## config.mk

```make
export PLATFORM = ihp-sg13g2
export DESIGN_NAME = seq_alu
export DESIGN_NICKNAME = d
export VERILOG_FILES = /design/src/rtl/seq_alu.sv
export SDC_FILE = /design/constraint.sdc
export NUM_CORES = 1
export LEC_CHECK = 0
export BUFFER_PORTS_ARGS = -buffer_cell sg13g2_buf_2
export CAP_MARGIN = 5
export CORE_MARGIN = 22
export CORE_UTILIZATION = 55
export DETAILED_ROUTE_END_ITERATION = 16
export GPL_ROUTABILITY_DRIVEN = 0
export GPL_TIMING_DRIVEN = 0
export HOLD_SLACK_MARGIN = 0.12
export PLACE_DENSITY = 0.72
export SLEW_MARGIN = 20
export SYNTH_ARGS = -nofsm -noshare
export SYNTH_HDL_FRONTEND = slang
export SYNTH_SLANG_ARGS = --single-unit
export TNS_END_PERCENT = 30
```

## constraint.sdc

```tcl
create_clock -name clk -period 12.15 [get_ports clk]
set_input_delay 2.43 -clock clk [delete_from_list [all_inputs] [get_ports clk]]
set_output_delay 2.43 -clock clk [all_outputs]
set_load 0.02 [all_outputs]
```

## src/rtl/seq_alu.sv

```systemverilog
// seq_alu: registered ALU with a valid/ready handshake on both sides.
// Single-cycle logic/arith/shift ops, plus iterative MUL, DIVU and REMU
// that each take WIDTH cycles in BUSY.
// Optional feature: define SEQ_ALU_ROTATE_EN to enable opcode 1110 = ROTL.
module seq_alu #(
  parameter int unsigned WIDTH = 32
) (
  input  logic             clk,
  input  logic             reset,
  input  logic             in_valid,
  output logic             in_ready,
  input  logic [3:0]       control,
  input  logic [WIDTH-1:0] source_A,
  input  logic [WIDTH-1:0] source_B,
  output logic             out_valid,
  input  logic             out_ready,
  output logic [WIDTH-1:0] result,
  output logic             zero,
  output logic             busy
);

  localparam int unsigned SHW      = $clog2(WIDTH);
  localparam logic [SHW:0] CNT_LAST = (SHW+1)'(WIDTH - 1);
  localparam logic [SHW:0] CNT_ONE  = (SHW+1)'(1);
`ifdef SEQ_ALU_ROTATE_EN
  localparam logic [SHW:0] SH_FULL  = (SHW+1)'(WIDTH);
`endif

  localparam logic [3:0] OP_MUL  = 4'b1001;
  localparam logic [3:0] OP_DIVU = 4'b1010;
  localparam logic [3:0] OP_REMU = 4'b1011;

  typedef enum logic [1:0] {IDLE, BUSY, DONE} state_t;

  state_t           state;
  logic [3:0]       op_r;
  logic [WIDTH-1:0] opa_r;   // MUL: shifted multiplicand; DIV: dividend/quotient
  logic [WIDTH-1:0] opb_r;   // MUL: shifted multiplier;   DIV: divisor
  logic [WIDTH-1:0] acc_r;   // MUL partial product
  logic [WIDTH-1:0] rem_r;   // DIV partial remainder
  logic [SHW:0]     cnt_r;

  logic [SHW-1:0]   sh_c;
  logic [WIDTH-1:0] alu_c;
  logic             multi_c;
  logic [WIDTH-1:0] mul_acc_c;
  logic [WIDTH:0]   div_trial_c;
  logic             div_ge_c;
  logic [WIDTH-1:0] div_rem_c;
  logic [WIDTH-1:0] div_quo_c;
  logic [WIDTH-1:0] mc_res_c;

  assign sh_c    = source_B[SHW-1:0];
  assign multi_c = (control == OP_MUL) || (control == OP_DIVU) || (control == OP_REMU);

  // Single-cycle result computed straight from the presented operands
  always_comb begin
    alu_c = '0;
    case (control)
      4'b0000: alu_c = source_A & source_B;
      4'b0001: alu_c = source_A | source_B;
      4'b0010: alu_c = source_A + source_B;
      4'b0011: alu_c = source_A ^ source_B;
      4'b0100: alu_c = ~(source_A | source_B);
      4'b0101: alu_c = ~(source_A & source_B);
      4'b0110: alu_c = source_A - source_B;
      4'b0111: alu_c = WIDTH'($signed(source_A) < $signed(source_B));
      4'b1000: alu_c = WIDTH'(source_A < source_B);
      4'b1100: alu_c = source_A << sh_c;
      4'b1101: alu_c = source_A >> sh_c;
      4'b1111: alu_c = WIDTH'($signed(source_A) >>> sh_c);
`ifdef SEQ_ALU_ROTATE_EN
      // sh = 0 shifts right by WIDTH, which yields 0, so A passes through
      4'b1110: alu_c = (source_A << sh_c) | (source_A >> (SH_FULL - {1'b0, sh_c}));
`endif
      default: alu_c = '0;
    endcase
  end

  // One iteration of shift-add multiply and restoring divide
  always_comb begin
    mul_acc_c   = opb_r[0] ? (acc_r + opa_r) : acc_r;
    div_trial_c = {rem_r, opa_r[WIDTH-1]};
    div_ge_c    = (div_trial_c >= {1'b0, opb_r});
    div_rem_c   = div_ge_c ? WIDTH'(div_trial_c - {1'b0, opb_r}) : div_trial_c[WIDTH-1:0];
    div_quo_c   = {opa_r[WIDTH-2:0], div_ge_c};
    case (op_r)
      OP_MUL:  mc_res_c = mul_acc_c;
      OP_DIVU: mc_res_c = div_quo_c;
      OP_REMU: mc_res_c = div_rem_c;
      default: mc_res_c = '0;
    endcase
  end

  // Control FSM, iterative datapath and registered outputs
  always_ff @(posedge clk or posedge reset) begin
    if (reset) begin
      state     <= IDLE;
      in_ready  <= 1'b1;
      out_valid <= 1'b0;
      busy      <= 1'b0;
      result    <= '0;
      zero      <= 1'b0;
      op_r      <= '0;
      opa_r     <= '0;
      opb_r     <= '0;
      acc_r     <= '0;
      rem_r     <= '0;
      cnt_r     <= '0;
    end else begin
      case (state)
        IDLE: begin
          if (in_valid) begin
            op_r     <= control;
            opa_r    <= source_A;
            opb_r    <= source_B;
            acc_r    <= '0;
            rem_r    <= '0;
            cnt_r    <= '0;
            in_ready <= 1'b0;
            if (multi_c) begin
              state <= BUSY;
              busy  <= 1'b1;
            end else begin
              state     <= DONE;
              out_valid <= 1'b1;
              result    <= alu_c;
              zero      <= (alu_c == '0);
            end
          end
        end
        BUSY: begin
          acc_r <= mul_acc_c;
          rem_r <= div_rem_c;
          if (op_r == OP_MUL) begin
            opa_r <= opa_r << 1;
            opb_r <= opb_r >> 1;
          end else begin
            opa_r <= div_quo_c;
          end
          cnt_r <= cnt_r + CNT_ONE;
          if (cnt_r == CNT_LAST) begin
            state     <= DONE;
            busy      <= 1'b0;
            out_valid <= 1'b1;
            result    <= mc_res_c;
            zero      <= (mc_res_c == '0);
          end
        end
        DONE: begin
          if (out_ready) begin
            state     <= IDLE;
            out_valid <= 1'b0;
            in_ready  <= 1'b1;
          end
        end
        default: begin
          state     <= IDLE;
          in_ready  <= 1'b1;
          out_valid <= 1'b0;
          busy      <= 1'b0;
        end
      endcase
    end
  end

endmodule

```

* Word level (Yosys, flattened, before mapping) *
Index checks and enable logic that the tools add are counted.

storage, ports and cells
  flip-flop bits (word level) = 176
  word-level logic and storage cells = 111

operators by class
  reductions and logical operators = 15
  $add $sub $neg = 5
  mux-type cells = 40
  order comparisons = 3
  eq/ne operators = 26
  bitwise operators = 7
  shift-type cells = 3

operators by type and width
  kind                                                             number
  32-bit one-hot mux with 12 select lines                          1
  32-bit one-hot mux with 2 select lines                           5
  32-bit 2-to-1 mux                                                9
  32-bit one-hot mux with 3 select lines                           1
  32-bit adder                                                     2
  32-bit zero test                                                 2
  32-bit < comparator                                              2
  32-bit NOT                                                       2
  32-bit subtractor                                                2
  4-bit == test, second input constant                             10
  33-bit by 32-bit greater-or-equal comparator with 1-bit output   1
  32-bit AND                                                       1
  32-bit OR                                                        1
  32-bit by 5-bit << shifter with 32-bit output                    1
  32-bit by 5-bit >> shifter with 32-bit output                    1
  32-bit by 5-bit >>> shifter with 32-bit output                   1
  32-bit bitwise XOR                                               1
  4-bit by 3-bit == test with 1-bit output, second input constant  4
  1-bit 2-to-1 mux                                                 13
  2-bit inequality test, second input constant                     6
  6-bit one-hot mux with 2 select lines                            1
  4-bit AND reduction                                              3
  1-bit one-hot mux with 3 select lines                            3
  3-bit AND reduction                                              3
  16 further kinds                                                 23

* Depth between registers and ports, before layout *
Gate-level depths: netlist (run 1).

  depth in word-level cells = 7
  mapped depth = 26

* Worst setup path after synthesis (run 1) *
OpenSTA, ideal clock, no wires.

  path kind = input -> register
  start point = input source_A[1]
  end point = register result[31]
  cell stages on the path = 25
  path slack = 7.121 ns
  arrival time = 4.891 ns
  setup time = 0.138 ns
  path through = buf_4 and3_2 nor3_1 a221oi_1 buf_2 and2_1 buf_4 a221oi_1 buf_2 o21ai_1 buf_2 a221oi_1 o21ai_1 buf_4 a22oi_1 buf_4 o21ai_1 buf_2 nand4_1 a22oi_1 buf_4 nor4_1 nor3_1 mux2_1 a221oi_1

on the way
  longest elaborated chain between the ends = 5

ends and longest elaborated chain
  element                                          RTL line  source
  start: declaration                               13        input logic [WIDTH-1:0] source_A,
  32-bit subtractor, or another cell as far along  66        4'b0110: alu_c = source_A - source_B;
  32-bit one-hot mux with 12 select lines (*)      59        case (control)
  32-bit 2-to-1 mux (*)                            121       if (multi_c) begin
  32-bit 2-to-1 mux (*)                            113       if (in_valid) begin
  32-bit one-hot mux with 2 select lines (*)       111       case (state)
  end signal: assignment                           127       result <= alu_c;
  end signal: assignment                           146       result <= mc_res_c;
  end: declaration                                 17        output logic [WIDTH-1:0] result,

Every way passes the cells marked *; elsewhere a longest branch is shown, timed or not. The select of a mux whose other input is x is not followed.
A chain may end at the register's enable or synchronous reset.

* Final worst setup path (run 1) *
  start point = input source_B[0]
  end point = register zero

on the way
  longest elaborated chain between the ends = 7

ends and longest elaborated chain
  element                                                                    RTL line  source
  start: declaration                                                         14        input logic [WIDTH-1:0] source_B,
  parallel branches: the longest is 2 deep, another holds 32-bit subtractor  n/a
  32-bit one-hot mux with 12 select lines (*)                                59
  32-bit zero test (*)                                                       128       zero <= (alu_c == '0);
  1-bit 2-to-1 mux (*)                                                       121
  1-bit 2-to-1 mux (*)                                                       113
  1-bit one-hot mux with 2 select lines (*)                                  111
  end signal: assignment                                                     128
  end signal: assignment                                                     147       zero <= (mc_res_c == '0);
  end: declaration                                                           18        output logic zero,

Every way passes the cells marked *. The select of a mux whose other input is x is not followed.

==> results of run 1 <==
[routing by layer]
| metal | track usage [%] | share of wire, % | vias to the layer above |
|---|---|---|---|
| Metal5 | 0.164 | 1.2 | - |
| Metal4 | 6.83 | 20 | 229 |
| Metal3 | 26.0 | 39 | 2815 |
| Metal1 | - | - | 12900 |
| Metal2 | 43.2 | 40 | 13400 |
[metrics by stage]
step,area [sq um],cells
finish,45500,3839
global route,45500,3839
CTS,45500,3837
detailed placement,43900,3772
global placement,42000,3513
floorplan,41600,3466
[power groups by stage]
stage	clock network, W	registers (W)	logic, W
2_1_floorplan	0	0.00113	0.00105
3_5_place_dp	0	0.00111	0.00160
4_1_cts	0.000604	0.00111	0.00161
6_report	0.000607	0.00111	0.00165
5_1_grt	0.000630	0.00112	0.00177
3_3_place_gp	0	0.00112	0.00148
[layout make-up]
| type | instances | area [sq um] | share of cell area (%) |
|---|---|---|---|
| inverter | 131 | 722 | 1.59 |
| multi-input combinational | 2677 | 28100 | 61.7 |
| clock inverter | 16 | 87.1 | 0.191 |
| antenna | 2 | 10.9 | 0.0239 |
| sequential | 176 | 8620 | 19.0 |
| clock buffer | 49 | 1500 | 3.31 |
| timing repair buffer | 306 | 2310 | 5.07 |
| buffer | 482 | 4170 | 9.17 |
[critical path: cells and delay by family]
family                 cells  cell delay [ns]
buffers and inverters     12             2.48
AND/OR/NAND/NOR            7             1.31
AO/OA/AOI/OAI              3             0.39
multiplexers               1             0.33
[kinds of logic after synthesis]
kind of cell,Yosys count
multiplexers,185
XOR/XNOR,170
buffers and inverters,613
AND/OR/NAND/NOR,1372
AO/OA/AOI/OAI,950
flip-flops,176
[registers in the layout, summed over array words and instances, names as in the netlist]
| signal | count |
|---|---|
| acc_r | 32 |
| opa_r | 32 |
| opb_r | 32 |
| rem_r | 32 |
| result | 32 |
| cnt_r | 6 |
| op_r | 4 |
| state | 2 |
| busy | 1 |
| in_ready | 1 |
| out_valid | 1 |
| zero | 1 |
[cells in the mapped netlist, types with 77 or more instances]
cell,n,area (sq um)
mux2_1,145,2630
a22oi_1,96,1040
buf_1,337,2450
a21o_1,77,978
a21oi_1,251,2280
nor3_1,98,889
nor2_1,321,2330
o21ai_1,414,3760
nand2_1,406,2950
dfrbpq_1,176,8620
a221oi_1,109,1580
xnor2_1,100,1450
buf_2,99,898
nand3_1,80,726
inv_1,128,697
[final timing paths]
check	startpoint	end	slack (ns)
worst max-delay path	source_B[0]	zero	5.46
worst min-delay path	result[11]	result[11]	0.28
worst max register to register	opa_r[31]	zero	7.93
worst min register to register	result[11]	result[11]	0.28
max in group asynchronous	reset	result[23]	8.87
min in group asynchronous	reset	acc_r[25]	2.70
==> run summary, run 1 <==
The delay of the slowest critical-path stage came out at 0.33 ns. The combinational cell fraction of total power came out at 49.1%. After clock tree synthesis, the clock-pin slew on the worst setup and hold paths is 0.03 ns. The arrival time of the worst setup path came out at 6.95 ns. The first global-routing pass estimated 211 mm of wire. The cell count of the worst reg-to-reg path is 23.

The number of buffers added for setup after CTS is 0. The proportion of power drawn by the clock network is 18.0%. Dividing the detail-routed wire length by the instance count gives 38.4 um. After the last flow step, the layout net total stands at 3895. After synthesis, the mean cell area works out to 12.0 sq um. The horizontal die dimension is 319 um.

Summed over all nets, wire length on Metal4 after detailed routing comes to 28.8 mm. The count of synthesis-stage warnings from yosys is 1. In the layout the commonest cells are 596 x buf_1, 414 x o21ai_1, 406 x nand2_1. The maximum clock insertion buffer count came out at 3. The remaining global-route overflow is 0. The worst setup margin came out at 5.46 ns. STA classifies the critical path endpoint as a flop.

The average via count per standard cell is 7.62. The net switching power of the design came out at 0.00131 W. The total CTS buffers came out at 49. The number of violations reported at the end of detailed-routing iteration 0 came out at 3448.

The DRC violation count after routing came out at 0. The simple-gate area share of the yosys netlist is 28.3%. In this run the worst hold path is classified as flop to flop. The length of the first detailed-routing pass in iterations is 5. The final-report hold violation count is 0. After detailed routing, the total wire length is 147 mm. The signal on the critical path passes through buf_16, buf_1, buf_2, buf_1, buf_1, buf_1, buf_2, buf_1, buf_1, buf_1, buf_1, buf_1, mux4_1, a21oi_1, o21ai_1, a221oi_1, nand4_1, nor4_1, and4_1, nand4_1, nor4_1, nand2_1, nand3_1. The largest clock skew in the final design is 0.00671 ns. The share of synthesized area spent on multiplexers came out at 9.95%.

The half-perimeter wire length of the detailed placement result is 124 mm. In this run switching power makes up 39.0% of total power. The share of the core filled with cells in the final layout is 60.9%. The count of max-cap constraint violations is 0. Entering global routing, the biggest net connects 17 pins. Counting every net in the synthesized netlist gives 3538.

The most common cell after layout, fill and taps aside is buf_1. The placement-stage worst setup slack is 5.20 ns. CTS placed an instance of buf_8 at the clock tree root. The synthesized instance count came out at 3466. The clock insertion delay at the later pin of the skew report came out at 0.39 ns.

Sequential cells burn 32.9% of the power. The share of the yosys chip area belonging to registers came out at 20.7%. The die is 319 um tall. The data required time of the critical path came out at 12.41 ns. The count of antenna-violating nets left after detailed routing is 0. The worst slew margin relative to its limit is 75.2%. Total power for the finished layout comes to 0.00336 W. After layout, the minimum clock period comes to 6.69 ns.

The initial core utilization is 55.7%. Setup repair after global routing left no endpoint under its margin. Of the cells placed in the final design, the portion with a size suffix greater than 1 is 6.98%. The number of sinks handled by clock tree synthesis is 176. The max-slew violation count came out at 0. The worst-path maximum fanout came out at 8.

The largest voltage drop on the vdd net came out at 1.66 mV. The final critical path takes up 55.1% of the cycle. The worst hold path was traced through 2 stages. The synthesized netlist occupies a cell area of 41600 sq um. The number of antenna violations at the first check in global routing came out at 2. The final route contains 29300 vias. The accumulated negative setup slack came out at 0 ns. The count of cell types in the netlist came out at 41. The kind of start point of the critical path is a primary input.

In this run the power density over the cells is 73.9 nW/um^2. The Metal2 routed wirelength after detailed routing is 59.1 mm. The worst setup path is of the primary input to flop kind. Across the placement rows, the number of tap cells is 0. The number of levels in the clock H-tree came out at 5.

Counting stages on the worst path, the most repeated cell is buf_1. The maximum frequency from static timing analysis came out at 0.150 GHz. In the synthesized netlist the dominant register cell turns out to be dfrbpq_1. TritonCTS built the clock tree. Global routing used 18.4% of the available tracks. The I/O pin count is 108.

The full die area is 102000 sq um. The run finished, with violations left. The register bit count reported by yosys is 176.

For the pin with the worst max-slew slack, the measured transition is 0.622 ns. The filler cell count in the final layout came out at 4237. By area, the combinational part of the netlist is dominated by simple AND/OR/NAND/NOR gates.

The total of buffers placed on input and output ports came out at 47. The core region is 74700 sq um. The worst hold slack is 0.283 ns.

The xor/xnor cell area share of the yosys netlist is 5.93%. For this design, the CTS-stage hold fixing added 0 buffers. The count of standard-cell rows came out at 72.

The via count of the first global-routing pass was 26600. The area growth from synthesis to layout is 9.40%. Cell internal power was estimated by the tool at 0.00205 W. The setup-violating endpoint count in the final report is 0. The synthesized-area fraction occupied by ao, oa, aoi and oai cells is 23.3%. The detailed-routed wire length on Metal3 is 57.7 mm. The max-fanout violation count came out at 1. The final reports fail on max-fanout violations. The analysis attributes to cell leakage a power of 2050 nW. Among all stages on the critical path, the largest delay is contributed by mux4_1. Once the clock tree was built, the resizer swapped 0 gates to a different size.
Note: power is estimated with default switching activity, not from simulation.
==> run 2, diff against run 1 <==
--- a/config.mk
+++ b/config.mk
@@ -13,7 +13,7 @@
 export GPL_ROUTABILITY_DRIVEN = 0
 export GPL_TIMING_DRIVEN = 0
 export HOLD_SLACK_MARGIN = 0.12
-export PLACE_DENSITY = 0.72
+export PLACE_DENSITY = 0.75
 export SLEW_MARGIN = 20
 export SYNTH_ARGS = -nofsm -noshare
 export SYNTH_HDL_FRONTEND = slang
==> constraint.sdc (replaced) <==
create_clock -name clk -period 5.6 [get_ports clk]
set_input_delay 1.12 -clock clk [delete_from_list [all_inputs] [get_ports clk]]
set_output_delay 1.12 -clock clk [all_outputs]
set_load 0.02 [all_outputs]
==> run 2 against run 1 <==
The flow still finishes with violations (max-fanout violations). Highest routed layer unchanged. Largest power group unchanged. Final cell count is essentially flat. Register-to-register slack got worse by 6.7 ns. Worst setup slack lost 5.4 ns. Largest cell class unchanged.
==> run summary, run 2 (synthesis gave the netlist of run 1 again) <==
The number of buffers added for setup after CTS is 0 (unchanged). The largest net degree at the start of global routing came out at 17 (unchanged). The fraction of final layout cells with drive strength greater than 1 came out at 6.98% (unchanged). The data required time of the critical path is 5.86 ns (-6.55 ns).

The cell family with the largest share of critical-path delay is buffers and inverters. The core footprint is 74700 sq um (unchanged). The final-report hold violation count is 0 (unchanged). Subtracting the final worst setup slack from the clock period gives 5.54 ns.

The total vias in the final route came out at 29500 (+0.86%). The max-fanout violation count is 1 (unchanged). The arrival time of the worst setup path is 5.80 ns (-1.15 ns). The post-CTS clock slew at the launch and capture registers of the worst setup and hold paths is 0.03 ns (about the same). The library cell used most frequently in the layout, excluding fill and tap cells, is buf_1.

The run finished, with violations left. Setup repair after global routing left no endpoint under its margin. The maximum frequency from static timing analysis is 0.180 GHz. The start-to-end type of the worst setup path is primary input to flop. In the layout the commonest cells are 596 x buf_1, 414 x o21ai_1, 406 x nand2_1. The final cycle utilization of the critical path came out at 99.0%. The worst slew margin relative to its limit came out at 76.1% (+0.85 points). The delay of the slowest critical-path stage came out at 0.37 ns (+0.04 ns). The setup-violating endpoint count in the final report is 0 (unchanged). The maximum clock insertion buffer count is 3 (unchanged).

The per-cell routed wire length is 38.3 um (-0.35%). The area growth from synthesis to layout came out at 9.39% (about the same). The number of tap cells inserted came to 0 (unchanged). The post-CTS resize count is 0 (unchanged). The cell seen most often among critical-path stages is buf_1. The max-slew violation count was 0 (unchanged).

The initial core utilization came out at 55.7% (unchanged). The number of violations reported at the end of detailed-routing iteration 0 is 3445 (-0.087%). The accumulated negative setup slack is 0 ns (unchanged). The clock insertion delay at the later pin of the skew report was 0.39 ns (about the same). The DRC violation count after routing is 0 (unchanged). The full die area is 102000 sq um (unchanged). The largest voltage drop on the vdd net came to 21.4 mV (+1200%). STA classifies the critical path endpoint as a flop.

The count of standard-cell rows was 72 (unchanged). The average via count per standard cell is 7.69 (+0.88%). The horizontal die dimension is 319 um (unchanged).

The transition time of the tightest slew-check pin came out at 0.600 ns (-0.0214 ns). Walking the worst path, the cells encountered are buf_4, buf_1, buf_2, buf_1, buf_2, buf_1, buf_1, buf_1, buf_1, buf_1, o21ai_1, mux2_1, and2_1, a21oi_1, o21ai_1, a221oi_1, nand4_1, nor4_1, and4_1, nand4_1, nor4_1, nand2_1, nand3_1. The height of the chip came out at 319 um (unchanged).

The checks that failed: max-fanout violations. The total of buffers placed on input and output ports came out at 47 (unchanged). The number of antenna violations at the first check in global routing was 1 (-1). The length of the first detailed-routing pass in iterations came out at 6 (+1). TritonCTS built the clock tree. The count of max-cap constraint violations came to 0 (unchanged). The largest clock skew in the final design is 0.0111 ns (+0.00441 ns).

The remaining global-route overflow is 0 (unchanged). The worst setup path is launched from a primary input. The filler cell count in the final layout is 4206 (-0.73%). The largest individual stage delay along the critical path comes from the cell nor4_1. The total number of nets in the final design came to 3895 (unchanged).

The number of buffers inserted for hold repair after clock tree synthesis is 0 (unchanged). The total CTS buffers is 49 (unchanged). The worst-path maximum fanout is 8 (unchanged).

The worst min-delay path class is flop to flop. The total chip power is 0.00735 W (+120%). The leakage power came out at 2050 nW (+0.23%). The number of buffer and inverter stages on the critical path is 10 (-2). The count of antenna-violating nets left after detailed routing is 0 (unchanged). The I/O pin count came out at 108 (unchanged). The total routing usage reported by global routing is 18.3% (-0.18 points). CTS placed an instance of buf_8 at the clock tree root. The first-pass GRT wire length was 210 mm (-0.54%). The total routed wirelength is 147 mm (-0.37%). The half-perimeter wire length of the detailed placement result is 124 mm (-0.26%). The via count of the first global-routing pass is 26600 (+0.14%). The total power divided by cell area was 162 nW/um^2 (+120%). The number of levels in the clock H-tree is 5 (unchanged). The number of sinks handled by clock tree synthesis is 176 (unchanged).
-- run 2: routing by layer --
layer   track usage, %  up-vias  wire length [um]
Metal1               -    12900                 -
Metal2            42.3    13500             58600
Metal3            26.0     2895             57900
Metal4            6.86      255             28600
Metal5           0.244        -              1810
-- run 2: area by class of cell --
class	count	area (sq um)	area share, %
multi-input cells	2677	28100	61.7
flip-flops and latches	176	8620	19.0
plain buffers	482	4170	9.17
repair buffers	306	2310	5.07
clock buffers	49	1500	3.31
inverters	131	722	1.59
clock inverters	16	87.1	0.191
diodes	1	5.44	0.0120
-- run 2: worst min-delay path, cell delays in order (launching register included) --
cell and delay, ns:
dfrbpq_1 0.17, nand2_1 0.04, o21ai_1 0.04
-- run 2: path summary, 6_finish.rpt --
kind | start | end | slack [ns] | depth (start not counted)
min in group asynchronous | reset | acc_r[5] | 1.25 | 3
max in group asynchronous | reset | result[14] | 3.28 | 7
worst min-delay path | result[8] | result[8] | 0.28 | 2
worst max-delay path | source_B[1] | zero | 0.06 | 23
worst max register to register | opa_r[31] | zero | 1.22 | 23
worst min register to register | result[8] | result[8] | 0.28 | 2
-- run 2: stage by stage --
stage / setup slack [ns] / std cells / cell area, sq um / utilization, % / hold slack, ns
after floorplan: 1.28 / 3466 / 41600 / - / 0.269
after global placement: -0.147 / 3513 / 42000 / 56.2 / 0.275
after global routing: 0.00748 / 3838 / 45500 / 60.9 / 0.296
after CTS: 0.298 / 3837 / 45500 / 60.9 / 0.284
after detailed placement: -0.0984 / 3772 / 43900 / 58.7 / 0.278
final: 0.0575 / 3838 / 45500 / 60.9 / 0.281
-- run 2: power by group --
group	switching (W)	internal, W	total [W]
sequential	0.000107	0.00230	0.00240
combinational	0.00235	0.00129	0.00364
clock	0.000447	0.000858	0.00131
==> run 3, diff against run 2 <==
--- a/config.mk
+++ b/config.mk
@@ -8,12 +8,12 @@
 export BUFFER_PORTS_ARGS = -buffer_cell sg13g2_buf_2
 export CAP_MARGIN = 5
 export CORE_MARGIN = 22
-export CORE_UTILIZATION = 55
+export CORE_UTILIZATION = 25
 export DETAILED_ROUTE_END_ITERATION = 16
 export GPL_ROUTABILITY_DRIVEN = 0
 export GPL_TIMING_DRIVEN = 0
 export HOLD_SLACK_MARGIN = 0.12
-export PLACE_DENSITY = 0.75
+export SETUP_SLACK_MARGIN = 0.3
 export SLEW_MARGIN = 20
 export SYNTH_ARGS = -nofsm -noshare
 export SYNTH_HDL_FRONTEND = slang
==> run 3 against run 2 <==
The run still ends with max-fanout violations unresolved. Worst hold slack hardly changed. Non-clock buffer count rose by 1. Register-to-register slack lost 0.10 ns. Total power grew 7.1%. Via count is 3.0% lower. Sequential share of layout area shrank 0.30 points. Combinational power is essentially flat. Critical path type unchanged. Fmax up 8.0%. Clock power grew 39%. Global-route usage is 8.4 points lower. Final cell count did not move. Critical endpoint unchanged. Worst setup slack better by 0.41 ns.
==> run summary, run 3 (synthesis gave the netlist of run 1 again) <==
The total chip power came to 0.00788 W (+7.1%). The cell seen most often among critical-path stages is buf_1. The accumulated negative setup slack is 0 ns (unchanged).

The max-fanout violation count came out at 1 (unchanged). The fraction of Metal4 tracks used by global routing was 1.64% (-5.2 points). The worst setup margin came out at 0.468 ns (+0.410 ns). Setup repair after global routing left no endpoint under its margin.

The clock insertion delay at the later pin of the skew report came to 0.30 ns (-0.09 ns). The number of buffers inserted for hold repair after clock tree synthesis was 0 (unchanged). The number of cells in the finished layout apart from fillers was 3838 (unchanged).

The count of antenna-violating nets left after detailed routing is 0 (unchanged). The full die area came out at 204000 sq um (+100%). The largest net degree at the start of global routing is 17 (unchanged).

The DRC violation count after routing is 0 (unchanged). The length of the first detailed-routing pass in iterations is 8 (+2). The total routing usage reported by global routing was 9.84% (-8.4 points). The per-cell routed wire length is 41.6 um (+8.7%). The critical path goes through buf_4, buf_1, buf_2, buf_1, buf_2, buf_1, buf_1, buf_1, buf_1, buf_1, o21ai_1, mux2_1, and2_1, a21oi_1, o21ai_1, a221oi_1, nand4_1, nor4_1, and4_1, nand4_1, nor4_1, nand2_1, nand3_1. The data required time of the critical path is 5.77 ns (-0.09 ns). The count of standard-cell rows came out at 107 (+49%). The proportion of power drawn by the clock network is 23.1% (+5.3 points). The switching share of power came to 38.1% (-1.4 points). The maximum clock insertion buffer count came out at 3 (unchanged). The global routing usage on Metal2 was 21.8% (-21 points). The most common cell after layout, fill and taps aside is buf_1. The remaining global-route overflow is 0 (unchanged). The number of tap cells inserted came out at 0 (unchanged). The setup path with the least slack is of type primary input to flop. The number of sinks handled by clock tree synthesis was 176 (unchanged).

STA classifies the critical path endpoint as a flop. The height of the chip came to 452 um (+42%). TritonCTS built the clock tree. The buffer cell driving the clock tree root is buf_16.

The largest clock skew in the final design is 0.00513 ns (-0.00600 ns). The core footprint is 165000 sq um (+120%). The largest voltage drop on the vdd net is 3.73 mV (-83%). The number of antenna violations at the first check in global routing came out at 1 (unchanged).

The fraction of final layout cells with drive strength greater than 1 is 7.03% (+0.050 points). The total routed wirelength came to 160 mm (+8.7%). The final critical-path required period is 5.13 ns (-0.410 ns). The internal power is 0.00487 W (+9.5%). The final reports fail on max-fanout violations. The leakage power is 7600 nW (+270%). The I/O pin count was 108 (unchanged). The share of the core filled with cells in the final layout is 28.0% (-33 points). The max-slew violation count is 0 (unchanged).

The delay of the slowest critical-path stage came to 0.29 ns (-0.08 ns). The post-CTS clock slew at the launch and capture registers of the worst setup and hold paths came out at 0.02 ns (about the same). The total CTS buffers is 49 (unchanged). The total of buffers placed on input and output ports is 47 (unchanged). The via count of the first global-routing pass was 26600 (-0.28%). The reg2reg setup slack is 1.12 ns (-0.10 ns). The worst hold path depth is 2 (unchanged). The maximum frequency from static timing analysis is 0.195 GHz (+8.0%). The worst slew margin relative to its limit is 78.7% (+2.7 points). The setup-violating endpoint count in the final report came out at 0 (unchanged). The filler cell count in the final layout is 11400 (+170%). The initial core utilization came out at 25.2% (-30 points). The number of inserted diodes came out at 0 (-1). The first-pass GRT wire length came out at 222 mm (+5.9%). The cell count of the worst reg-to-reg path came to 24 (+4.3%).

The number of levels in the clock H-tree is 5 (unchanged). The slowest stage of the critical path is the buf_1 cell. The horizontal die dimension is 452 um (+42%). The total number of nets in the final design was 3896 (+0.026%).

Metal2 is the most crowded layer. The Metal3 capacity usage during global routing was 16.3% (-9.7 points). The final-report hold violation count came out at 0 (unchanged). The net switching power of the design came out at 0.00300 W (+3.2%). The library cells used most frequently in the layout, excluding fill and tap cells, are 595 x buf_1, 414 x o21ai_1, 406 x nand2_1. The count of placed standard cells including taps came to 3771 (-0.027%). The transition time of the tightest slew-check pin was 0.533 ns (-0.0672 ns). The area growth from synthesis to layout came out at 11.1%.

The arrival time of the worst setup path came out at 5.30 ns (-0.50 ns). The final cycle utilization of the critical path was 91.6% (-7.3 points). The total power divided by cell area is 170 nW/um^2 (+5.4%). The tightest min-delay check is of the flop to flop type. The total vias in the final route is 28600 (-3.0%). The part of the total power dissipated in sequential elements came out at 30.6% (-2.1 points). The count of max-cap constraint violations is 0 (unchanged). The number of violations reported at the end of detailed-routing iteration 0 came out at 3117 (-9.5%). The placement-stage worst setup slack came out at 0.0955 ns (+0.194 ns). The worst-path maximum fanout came to 8 (unchanged). The run finished, with violations left. The half-perimeter wire length of the detailed placement result is 134 mm (+8.2%). The average via count per standard cell is 7.46 (-3.0%).

STA classifies the critical path startpoint as a primary input. The combinational cell fraction of total power is 46.3% (-3.2 points).
run 3: cell type report:
type	instances	area, sq um	area share (%)
inverters	131	722	1.56
flip-flops and latches	176	8620	18.7
repair buffers	307	2320	5.01
clock inverters	16	87.1	0.188
plain buffers	482	4170	9.02
multi-input cells	2677	28100	60.7
clock buffers	49	2220	4.81
run 3: timing repair:
item	in CTS	in global routing
gates resized for setup	0	2
setup endpoints to repair	0	1
hold endpoints to repair	0	0
setup buffers	0	2
run 3: routing by layer:
metal / vias up / wire length (um)
Metal1: 12800 / -
Metal2: 13300 / 65200
Metal3: 2244 / 72800
Metal4: 206 / 19000
Metal5: - / 2500
run 3: stage by stage:
stage / hold slack [ns] / instance area [sq um]
floorplan: 0.269 / 41600
global placement: 0.275 / 42000
detailed placement: 0.277 / 43900
CTS: 0.284 / 46200
global route: 0.295 / 46200
finish: 0.281 / 46200
run 3: worst max-delay path: cells and delay by family:
family | cells | cell delay [ns]
buffers and inverters | 10 | 2.17
and+or+nand+nor | 8 | 1.15
AOI/OAI and AO/OA | 4 | 0.67
muxes | 1 | 0.17
run 3: path summary, 6_finish.rpt:
path / startpoint / endpoint
min in group asynchronous: reset / result[30]
max: source_B[1] / zero
min: result[20] / result[20]
max in group asynchronous: reset / opb_r[2]
min reg2reg: result[20] / result[20]
max reg2reg: opa_r[31] / zero
run 3: power by group through the flow:
stage / registers (W) / clock network, W / logic (W)
6_report: 0.00241 / 0.00182 / 0.00365
5_1_grt: 0.00243 / 0.00187 / 0.00390
4_1_cts: 0.00241 / 0.00181 / 0.00354
3_5_place_dp: 0.00242 / 0 / 0.00352
3_3_place_gp: 0.00244 / 0 / 0.00331
2_1_floorplan: 0.00246 / 0 / 0.00228
